$ cat src/rtl/bidir_deser_pkg.sv
// -----------------------------------------------------------------------------
// bidir_deser_pkg
// Shared types and helpers for the bidir_deser serial-in/parallel-out receiver.
//   dir_t        : shift direction (left = MSB-first, right = LSB-first)
//   state_t      : receiver FSM states (ST_PAR only reachable when the
//                  BIDIR_DESER_PARITY_EN macro is defined)
//   parity_fault : parity check helper used by the top level
// -----------------------------------------------------------------------------
package bidir_deser_pkg;

    typedef enum logic {
        DIR_LEFT  = 1'b0,
        DIR_RIGHT = 1'b1
    } dir_t;

    typedef enum logic [1:0] {
        ST_IDLE  = 2'd0,
        ST_SHIFT = 2'd1,
        ST_PAR   = 2'd2
    } state_t;

    // word_xor is the XOR-reduction of the data word. With even parity the
    // word plus its parity bit must have an even number of ones (XOR = 0);
    // with odd parity the total XOR must be 1.
    function automatic logic parity_fault(input logic word_xor,
                                          input logic par_bit,
                                          input logic even_par);
        return ((word_xor ^ par_bit) != ~even_par);
    endfunction

endpackage

$ cat src/rtl/bidir_deser_if.sv
// -----------------------------------------------------------------------------
// bidir_deser_if
// Bundles the serial input side and the word-wide output buffer of bidir_deser.
//   master : the environment (serial front end + downstream consumer)
//   slave  : the receiver itself
// Signals: sin, sin_valid, dir, out_ready (to receiver);
//          out_data[WIDTH], out_valid, busy, overrun (from receiver);
//          parity_err (from receiver, only with BIDIR_DESER_PARITY_EN).
// -----------------------------------------------------------------------------
interface bidir_deser_if #(
    parameter int WIDTH = 4
);
    logic             sin;
    logic             sin_valid;
    logic             dir;
    logic             out_ready;
    logic [WIDTH-1:0] out_data;
    logic             out_valid;
    logic             busy;
    logic             overrun;
`ifdef BIDIR_DESER_PARITY_EN
    logic             parity_err;
`endif

    modport master (
        output sin, sin_valid, dir, out_ready,
        input  out_data, out_valid, busy, overrun
`ifdef BIDIR_DESER_PARITY_EN
        , input parity_err
`endif
    );

    modport slave (
        input  sin, sin_valid, dir, out_ready,
        output out_data, out_valid, busy, overrun
`ifdef BIDIR_DESER_PARITY_EN
        , output parity_err
`endif
    );

endinterface

$ cat src/rtl/bidir_deser_shift_core.sv
// -----------------------------------------------------------------------------
// deser_shift_core
// Shift register, bit counter and per-word direction latch for bidir_deser.
// Ports:
//   clk, rst   : clock, synchronous active-high reset
//   shift_en   : sample sin into the shift register this edge
//   cnt_clr    : end of the parity slot, return the counter to 0
//   sin        : serial data bit
//   dir        : requested direction, only honoured on the first bit of a word
//   done_word  : word to deliver on the completion edge
//   last_bit   : this edge samples the final data bit of the word
//   busy       : registered, bit count != 0
// With PAR_EN=1 the counter parks at WIDTH after the last data bit so that the
// receiver still reads as busy while it waits for the parity bit, and the
// finished word is already sitting in sr.
// -----------------------------------------------------------------------------
module deser_shift_core
    import bidir_deser_pkg::*;
#(
    parameter int WIDTH  = 4,
    parameter bit PAR_EN = 1'b0
) (
    input  logic             clk,
    input  logic             rst,
    input  logic             shift_en,
    input  logic             cnt_clr,
    input  logic             sin,
    input  dir_t             dir,
    output logic [WIDTH-1:0] done_word,
    output logic             last_bit,
    output logic             busy
);
    localparam int CNT_W = $clog2(WIDTH + 1);

    logic [WIDTH-1:0] sr_r;
    logic [CNT_W-1:0] cnt_r;
    dir_t             dir_r;
    logic             busy_r;

    dir_t             dir_eff_s;
    logic [WIDTH-1:0] word_next_s;
    logic [CNT_W-1:0] cnt_next_s;
    logic             last_bit_s;

    // The first bit of a word takes the live dir; later bits use the latched one.
    assign dir_eff_s  = (cnt_r == {CNT_W{1'b0}}) ? dir : dir_r;
    assign last_bit_s = shift_en && (cnt_r == CNT_W'(WIDTH - 1));

    // Next shift-register value if sin is sampled this edge.
    always_comb begin
        word_next_s = sr_r;
        case (dir_eff_s)
            DIR_LEFT:  word_next_s = {sr_r[WIDTH-2:0], sin};
            DIR_RIGHT: word_next_s = {sin, sr_r[WIDTH-1:1]};
            default:   word_next_s = {sr_r[WIDTH-2:0], sin};
        endcase
    end

    // Bit counter: wraps at the last data bit, or parks at WIDTH for parity.
    always_comb begin
        cnt_next_s = cnt_r;
        if (shift_en) begin
            if (last_bit_s) begin
                cnt_next_s = PAR_EN ? CNT_W'(WIDTH) : {CNT_W{1'b0}};
            end else begin
                cnt_next_s = cnt_r + CNT_W'(1);
            end
        end else if (cnt_clr) begin
            cnt_next_s = {CNT_W{1'b0}};
        end else begin
            cnt_next_s = cnt_r;
        end
    end

    // Shift register, counter, direction latch and busy flag.
    always_ff @(posedge clk) begin
        if (rst) begin
            sr_r   <= {WIDTH{1'b0}};
            cnt_r  <= {CNT_W{1'b0}};
            dir_r  <= DIR_LEFT;
            busy_r <= 1'b0;
        end else begin
            if (shift_en) begin
                sr_r <= word_next_s;
                if (cnt_r == {CNT_W{1'b0}}) begin
                    dir_r <= dir;
                end
            end
            cnt_r  <= cnt_next_s;
            busy_r <= (cnt_next_s != {CNT_W{1'b0}});
        end
    end

    assign done_word = PAR_EN ? sr_r : word_next_s;
    assign last_bit  = last_bit_s;
    assign busy      = busy_r;

endmodule

$ cat src/rtl/bidir_deser.sv
// -----------------------------------------------------------------------------
// bidir_deser
// Serial-in, parallel-out receiver. Collects strobed serial bits into WIDTH-bit
// words (MSB-first when dir=0, LSB-first when dir=1) and hands each finished
// word to a one-entry valid/ready output buffer.
// Ports:
//   clk  : rising-edge clock
//   rst  : synchronous active-high reset
//   bus  : bidir_deser_if.slave -- sin/sin_valid/dir in, out_data/out_valid/
//          out_ready buffer, busy, overrun pulse, parity_err (optional)
// Optional feature: define BIDIR_DESER_PARITY_EN to expect one parity bit after
// every word; EVEN_PAR selects even (1) or odd (0) parity. A word with a bad
// parity bit is still delivered, flagged by parity_err.
// -----------------------------------------------------------------------------
module bidir_deser
    import bidir_deser_pkg::*;
#(
    parameter int WIDTH    = 4,
    parameter int EVEN_PAR = 1
) (
    input  logic          clk,
    input  logic          rst,
    bidir_deser_if.slave  bus
);
`ifdef BIDIR_DESER_PARITY_EN
    localparam bit PAR_EN_C = 1'b1;
`else
    localparam bit PAR_EN_C = 1'b0;
`endif

    state_t           state_r;
    logic [WIDTH-1:0] out_data_r;
    logic             out_valid_r;
    logic             overrun_r;
`ifdef BIDIR_DESER_PARITY_EN
    logic             parity_err_r;
`endif

    logic             shift_en_s;
    logic             cnt_clr_s;
    logic             complete_s;
    logic             can_write_s;
    logic [WIDTH-1:0] done_word_s;
    logic             last_bit_s;
    logic             busy_s;

    // The parity slot consumes a sampled bit without shifting it in.
    assign shift_en_s  = bus.sin_valid && (state_r != ST_PAR);
    assign cnt_clr_s   = bus.sin_valid && (state_r == ST_PAR);
`ifdef BIDIR_DESER_PARITY_EN
    assign complete_s  = cnt_clr_s;
`else
    assign complete_s  = last_bit_s;
`endif
    // The buffer frees up on the same edge it is read, so a word can land then.
    assign can_write_s = !out_valid_r || bus.out_ready;

    deser_shift_core #(
        .WIDTH  (WIDTH),
        .PAR_EN (PAR_EN_C)
    ) u_core (
        .clk       (clk),
        .rst       (rst),
        .shift_en  (shift_en_s),
        .cnt_clr   (cnt_clr_s),
        .sin       (bus.sin),
        .dir       (dir_t'(bus.dir)),
        .done_word (done_word_s),
        .last_bit  (last_bit_s),
        .busy      (busy_s)
    );

    // FSM, output buffer, overrun pulse and parity flag.
    always_ff @(posedge clk) begin
        if (rst) begin
            state_r      <= ST_IDLE;
            out_data_r   <= {WIDTH{1'b0}};
            out_valid_r  <= 1'b0;
            overrun_r    <= 1'b0;
`ifdef BIDIR_DESER_PARITY_EN
            parity_err_r <= 1'b0;
`endif
        end else begin
            overrun_r <= 1'b0;

            case (state_r)
                ST_IDLE: begin
                    if (bus.sin_valid) begin
                        state_r <= ST_SHIFT;
                    end else begin
                        state_r <= ST_IDLE;
                    end
                end
                ST_SHIFT: begin
                    if (last_bit_s) begin
                        state_r <= PAR_EN_C ? ST_PAR : ST_IDLE;
                    end else begin
                        state_r <= ST_SHIFT;
                    end
                end
                ST_PAR: begin
                    if (bus.sin_valid) begin
                        state_r <= ST_IDLE;
                    end else begin
                        state_r <= ST_PAR;
                    end
                end
                default: state_r <= ST_IDLE;
            endcase

            if (complete_s) begin
                if (can_write_s) begin
                    out_data_r  <= done_word_s;
                    out_valid_r <= 1'b1;
`ifdef BIDIR_DESER_PARITY_EN
                    parity_err_r <= parity_fault(^done_word_s, bus.sin,
                                                 EVEN_PAR[0]);
`endif
                end else begin
                    // Buffered word wins; the new one is lost.
                    overrun_r <= 1'b1;
                end
            end else if (out_valid_r && bus.out_ready) begin
                out_valid_r <= 1'b0;
            end
        end
    end

    assign bus.out_data   = out_data_r;
    assign bus.out_valid  = out_valid_r;
    assign bus.busy       = busy_s;
    assign bus.overrun    = overrun_r;
`ifdef BIDIR_DESER_PARITY_EN
    assign bus.parity_err = parity_err_r;
`endif

endmodule
$ cat src/flat_wrapper.sv
// flat-port wrapper written by rule: the top's interface ports become plain ports
module bidir_deser_flat import bidir_deser_pkg::*;
#(
    parameter int WIDTH    = 4,
    parameter int EVEN_PAR = 1
)
  (clk, rst, bus_sin, bus_sin_valid, bus_dir, bus_out_ready, bus_out_data, bus_out_valid, bus_busy, bus_overrun);
  bidir_deser_if #(.WIDTH(WIDTH)) bus_i ();
  input  logic clk;
  input  logic rst;
  input wire logic [$bits(bus_i.sin)-1:0] bus_sin;
  input wire logic [$bits(bus_i.sin_valid)-1:0] bus_sin_valid;
  input wire logic [$bits(bus_i.dir)-1:0] bus_dir;
  input wire logic [$bits(bus_i.out_ready)-1:0] bus_out_ready;
  output wire logic [$bits(bus_i.out_data)-1:0] bus_out_data;
  output wire logic [$bits(bus_i.out_valid)-1:0] bus_out_valid;
  output wire logic [$bits(bus_i.busy)-1:0] bus_busy;
  output wire logic [$bits(bus_i.overrun)-1:0] bus_overrun;
  assign bus_i.sin = bus_sin;
  assign bus_i.sin_valid = bus_sin_valid;
  assign bus_i.dir = bus_dir;
  assign bus_i.out_ready = bus_out_ready;
  assign bus_out_data = bus_i.out_data;
  assign bus_out_valid = bus_i.out_valid;
  assign bus_busy = bus_i.busy;
  assign bus_overrun = bus_i.overrun;
  bidir_deser #(.WIDTH(WIDTH), .EVEN_PAR(EVEN_PAR)) u_core (.clk(clk), .rst(rst), .bus(bus_i));
endmodule
$ cat config.mk
export PLATFORM = ihp-sg13g2
export DESIGN_NAME = bidir_deser_flat
export DESIGN_NICKNAME = d
export VERILOG_FILES = /design/src/rtl/bidir_deser_pkg.sv /design/src/rtl/bidir_deser_if.sv /design/src/rtl/bidir_deser_shift_core.sv /design/src/rtl/bidir_deser.sv /design/src/flat_wrapper.sv
export SDC_FILE = /design/constraint.sdc
export NUM_CORES = 1
export LEC_CHECK = 0
export BUFFER_PORTS_ARGS = -buffer_cell sg13g2_buf_2
export CORE_UTILIZATION = 25
export CTS_CLUSTER_DIAMETER = 120
export DETAILED_ROUTE_END_ITERATION = 12
export GPL_TIMING_DRIVEN = 0
export SLEW_MARGIN = 30
export SYNTH_ARGS = -nofsm -noshare
export SYNTH_HDL_FRONTEND = slang
export SYNTH_SLANG_ARGS = --single-unit
export TNS_END_PERCENT = 30
$ cat constraint.sdc
create_clock -name clk -period 1.3 [get_ports clk]
set_input_delay 0.26 -clock clk [delete_from_list [all_inputs] [get_ports clk]]
set_output_delay 0.26 -clock clk [all_outputs]
set_load 0.01 [all_outputs]
==> summary.txt, run 1 <==
Worst-Margin Slew = 0.3109 ns
die area = 13170 sq um
period utilisation layout = 82.37%
Core Area = 5988 sq um
post-route ant nets = 0
leakage power = 257.8 nW
Via Count = 689
postcts setup bufs = 0
GR peak layer = Metal2
# clock sinks = 17
worst min-delay path category = primary input to register
design area = 1912 sq um
Layout Utilization = 31.94%
largest net degree at the start of global routing = 9
Max VDD drop = 2.734 mV
crit-path max FO = 8
final WL = 2473 um
post-synthesis cell type count = 21
setup ws final = 0.2292 ns
Max Freq = 933.9 MHz
all-layer global routing usage = 3.032%
maxcap violations = 0
Resize count post-CTS = 0
Post-Syn Area = 1591 sq um
Seq/Total Area, Yosys = 52.34%
Worst Skew = 0.003317 ns
RSZ-0062 raised after global routing = false
Metal4 GRT Util = 0%
H-tree Lvls = 2
first-pass GRT wire length = 4168 um
worst skew pair latency = 0.19 ns
Final Max Tran Viols = 0
fin nets = 132
Final Hold Viols = 0
vias per cell = 5.425
Die Width = 114.8 um
Final min period = 1.071 ns
WL per Instance = 19.47 um
number of I/O pins = 13
most frequent cells in the layout = 17 x dfrbpq_1, 17 x tiehi, 15 x nand2_1
#FFs+latches synth = 17
syn avg cell area = 17.68 sq um
arrival time worst endpoint = 1.13 ns
chip height = 114.8 um
Starting Density = 26.58%
Hold-fix buffers, CTS = 0
Cell Area, Placed = 1823 sq um
First-pass DRT Iterations = 4
share of layout cells above drive strength 1 = 16.54%
GRT Residual Overflow = 0
RePlAce Congestion = 0.4482
Tot Pwr = 1.083 mW
Post-route DRC = 0
CTS Buf Count = 5
GR Util Metal3 = 4.556%
data required time of the worst path = 1.36 ns
Fin Setup TNS = 0 ns
CTS Buffer Depth = 2
vias in the first global route = 739
nature of the critical path startpoint = register
pre-CTS WS = 0.1978 ns
Area growth, synth to finish = 20.18%
row cnt = 20
antenna violations before repair = 0
CTS tree = built
Tapcell Cnt = 0
Ant. Diodes = 0
Metal2 Track Usage GR = 7.993%
Final setup viols = 0
port bufs = 12
worst rel slew slack = 87.60%
Power Density = 566.1 nW/um^2
outcome = finished, final reports clean
Setup crit end kind = register
kind of critical path = register to register
CTS clk-pin slew, worst paths = 0.04 ns
yosys warns = 1
Synth Instances = 90
HPWL Detailed = 1887 um
max-fanout violation count = 0
Iter 0 DRT Violations = 12
clock root buffer = buf_4
-- worst paths after layout --
check / start / end / slack, ns / cells after the start
worst max-delay path: u_core.u_core.cnt_r[0] / u_core.bus.out_data[1] / 0.23 / 4
worst min-delay path: rst / u_core.u_core.dir_r / 0.24 / 2
worst max register to register: u_core.u_core.cnt_r[0] / u_core.bus.out_data[1] / 0.23 / 4
worst min register to register: u_core.bus.out_data[3] / u_core.bus.out_data[3] / 0.30 / 2
-- per-stage QoR --
step                hold slack, ns  cells
floorplan                   0.2629    106
finish                      0.2443    127
CTS                         0.2403    127
global route                0.2450    127
global placement            0.2769    118
detailed placement          0.2911    119
-- routing by layer --
metal | part of all wire, % | up-vias | wire, um
Metal5 | 0 | - | 0
Metal1 | - | 378 | -
Metal2 | 54 | 305 | 1326
Metal4 | 1.4 | 0 | 35
Metal3 | 45 | 6 | 1111
-- state kept, by name (all words and copies together) (netlist names) --
signal / cells
u_core.bus.out_valid: 1
u_core.state_r: 2
u_core.u_core.cnt_r: 3
u_core.bus.overrun: 1
u_core.u_core.busy: 1
u_core.u_core.dir_r: 1
u_core.u_core.sr_r: 4
u_core.bus.out_data: 4
-- worst max-delay path: stages (launching register included) --
cell and delay (ns):
dfrbpq_1 0.25, nand3b_1 0.18, nor4_2 0.31, nand2b_1 0.14
a21oi_1 0.07
-- logic make-up after synthesis --
kind of cell,synth area share (%)
AND/OR/NAND/NOR,22.35
AO/OA/AOI/OAI,8.094
multiplexers,14.94
buffers and inverters,1.824
other,0.4561
flip-flops,52.34
-- synth_stat cells --
library cell | count | area (sq um)
buf_1 | 1 | 7.258
nand2b_1 | 6 | 54.43
mux2_2 | 1 | 19.96
and2_1 | 2 | 18.14
nor2_1 | 5 | 36.29
nor3_2 | 1 | 16.33
nand2_1 | 15 | 108.9
nor2b_1 | 3 | 27.22
nand3_1 | 1 | 9.072
inv_1 | 4 | 21.77
o21ai_1 | 2 | 18.14
nand3b_1 | 1 | 12.70
nor4_1 | 2 | 21.77
tiehi | 1 | 7.258
a21oi_1 | 11 | 99.79
nor4_2 | 1 | 21.77
or2_2 | 1 | 10.89
nor3_1 | 2 | 18.14
a22oi_1 | 1 | 10.85
dfrbpq_1 | 17 | 832.8
mux2_1 | 12 | 217.7
-- area by class of cell --
class / count / area, sq um
plain buffers: 1 / 7.258
inverters: 4 / 21.77
flip-flops and latches: 17 / 832.8
clock inverters: 3 / 16.33
tie cells: 17 / 123.4
clock buffers: 5 / 72.58
repair buffers: 13 / 116.1
multi-input cells: 67 / 722.1
fillers: 412 / 4075
-- where the power goes --
part           switching, mW  internal [mW]
clock                  0.123          0.148
combinational         0.0381         0.0385
sequential           0.00991          0.724
total                  0.171          0.911
Power figures use the tool's default switching activity.
==> inputs of run 2 (changes only) <==
clock period = 1.05 ns   (was 1.3 ns; I/O delays follow)
==> run 2 against run 1 <==
Against the previous run: design area increased by 2.5%; clock skew barely moved; worst setup slack worse by 0.13 ns; first-iteration DRC count rose by 92%; die area unchanged; critical path type unchanged; critical endpoint is now u_core.bus.out_data[0].
==> summary.txt, run 2 (synthesis results as in run 1) <==
setup ws final = 0.09782 ns (-0.1314 ns)
die area = 13170 sq um (unchanged)
Comb pwr share = 7.2% (about the same)
all-layer global routing usage = 3.032% (unchanged)
Final Max Tran Viols = 0 (unchanged)
Starting Density = 26.58% (unchanged)
Tapcell Cnt = 0 (unchanged)
worst min-delay path category = primary input to register
Setup crit end kind = register
antenna violations before repair = 0 (unchanged)
Clock power frac = 25.0% (about the same)
R2R Setup Slk = 0.1 ns (-0.13 ns)
Final Hold Viols = 0 (unchanged)
most frequent cells in the layout = 17 x tiehi, 16 x dfrbpq_1, 15 x nand2_1
nature of the critical path startpoint = register
First-pass DRT Iterations = 3 (-1)
largest net degree at the start of global routing = 9 (unchanged)
Net Sw Frac = 15.80% (-0.040 points)
CP Capture Point = u_core.bus.out_data[0]
P_int = 1.130 mW (+24%)
HPWL Detailed = 1887 um (unchanged)
Worst Reg-to-Reg Cells = 5 (+1)
GRT Residual Overflow = 0 (unchanged)
CTS Buf Count = 5 (unchanged)
maxcap violations = 0 (unchanged)
Hold Crit Start = rst
outcome = finished, final reports clean
fin nets = 138 (+4.5%)
number of I/O pins = 13 (unchanged)
kind of critical path = register to register
Non-Filler Instances = 133 (+4.7%)
row cnt = 20 (unchanged)
Worst-Margin Slew = 0.2811 ns (-0.02973 ns)
period utilisation layout = 90.68% (+8.3 points)
Fin Setup TNS = 0 ns (unchanged)
arrival time worst endpoint = 1.01 ns (-0.12 ns)
port bufs = 12 (unchanged)
Final setup viols = 0 (unchanged)
WL per Instance = 19.43 um (-0.23%)
Layout Utilization = 32.73% (+0.79 points)
clock root buffer = buf_4
Setup crit start = u_core.u_core.cnt_r[1]
CTS Buffer Depth = 2 (unchanged)
Power Density = 685.0 nW/um^2 (+21%)
crit-path max FO = 8 (unchanged)
commonest non-fill, non-tap cell in the layout = tiehi
vias per cell = 5.271 (-2.8%)
reg-to-reg critical path endpoint = u_core.bus.out_data[0]
H-tree Lvls = 2 (unchanged)
share of layout cells above drive strength 1 = 17.29% (+0.76 points)
Area growth, synth to finish = 23.15%
data required time of the worst path = 1.11 ns (-0.25 ns)
Max VDD drop = 2.590 mV (-5.3%)
vias in the first global route = 736 (-0.41%)
Post-route DRC = 0 (unchanged)
# clock sinks = 17 (unchanged)
Final min period = 0.9522 ns (-0.1186 ns)
Worst Skew = 0.002887 ns (-0.0004304 ns)
placed insts = 119 (unchanged)
Max Freq = 1050 MHz (+12%)
Core Area = 5988 sq um (unchanged)
RePlAce Congestion = 0.4482 (unchanged)
Die Width = 114.8 um (unchanged)
sequential share of power = 67.8% (about the same)
final WL = 2584 um (+4.5%)
pre-CTS WS = -0.01690 ns (-0.2147 ns)
CTS clk-pin slew, worst paths = 0.04 ns (about the same)
leakage power = 255.5 nW (-0.91%)
worst rel slew slack = 88.79% (+1.2 points)
post-route ant nets = 0 (unchanged)
worst skew pair latency = 0.18 ns (about the same)
Via Count = 701 (+1.7%)
filler cell count in the final layout = 410 (-0.49%)
chip height = 114.8 um (unchanged)
first-pass GRT wire length = 4168 um (unchanged)
Critical R2R Launch = u_core.u_core.cnt_r[1]
P_sw = 0.2121 mW (+24%)
Iter 0 DRT Violations = 23 (+11)
max-fanout violation count = 0 (unchanged)
CTS tree = built
Ant. Diodes = 0 (unchanged)
[run 2: power by group through the flow]
stage,combinational (mW),clock (mW),sequential (mW)
3_5_place_dp,0.0944,0,0.919
4_1_cts,0.0948,0.348,0.909
6_report,0.0967,0.335,0.910
3_3_place_gp,0.0920,0,0.918
5_1_grt,0.108,0.377,0.912
2_1_floorplan,0.0675,0,0.917
[run 2: routing by layer]
metal,GRT usage [%],vias to the layer above,wire length [um]
Metal3,4.499,10,1110
Metal2,8.066,301,1421
Metal1,-,390,-
Metal4,0,0,53
Metal5,0,-,0
[run 2: metrics by stage]
step	cell area [sq um]	hold WS, ns	power, mW
after floorplan	1707	0.2627	0.9843
after global placement	1816	0.2769	1.010
after detailed placement	1823	0.2911	1.013
after CTS	1921	0.1903	1.352
after global routing	1960	0.1950	1.397
final	1960	0.1953	1.342
[run 2: how the worst min path moves through the flow]
stage	endpoint	cells after the start	slack (ns)
after floorplan	u_core.bus.out_data[1]	1	0.26
after global placement	u_core.state_r[0]	1	0.28
after detailed placement	u_core.state_r[0]	1	0.29
after CTS	u_core.state_r[1]	2	0.19
after global routing	u_core.state_r[1]	2	0.20
final	u_core.u_core.dir_r	2	0.20
[run 2: final cells by class]
type                       count  area [sq um]  area share, %
multi-input combinational     67         722.1          36.85
clock buffer                   5         72.58          3.704
sequential                    17         834.6          42.59
clock inverter                 3         16.33         0.8333
tie                           17         123.4          6.296
timing repair buffer          19         161.5          8.241
inverter                       4         21.77          1.111
buffer                         1         7.258         0.3704
[run 2: timing repair]
action,4_1_cts,5_1_grt
pin swaps,1,1
endpoints found under the setup margin,4,3
setup buffers,1,5
hold buffers,0,0
hold endpoints to repair,0,0
gates resized for setup,0,1
[run 2: critical path, stage by stage (launching register included)]
cell and delay [ns]:
dfrbpq_1 0.24, nand3b_1 0.18, nor4_2 0.12, buf_2 0.14, nand2b_1 0.09, a21oi_1 0.06
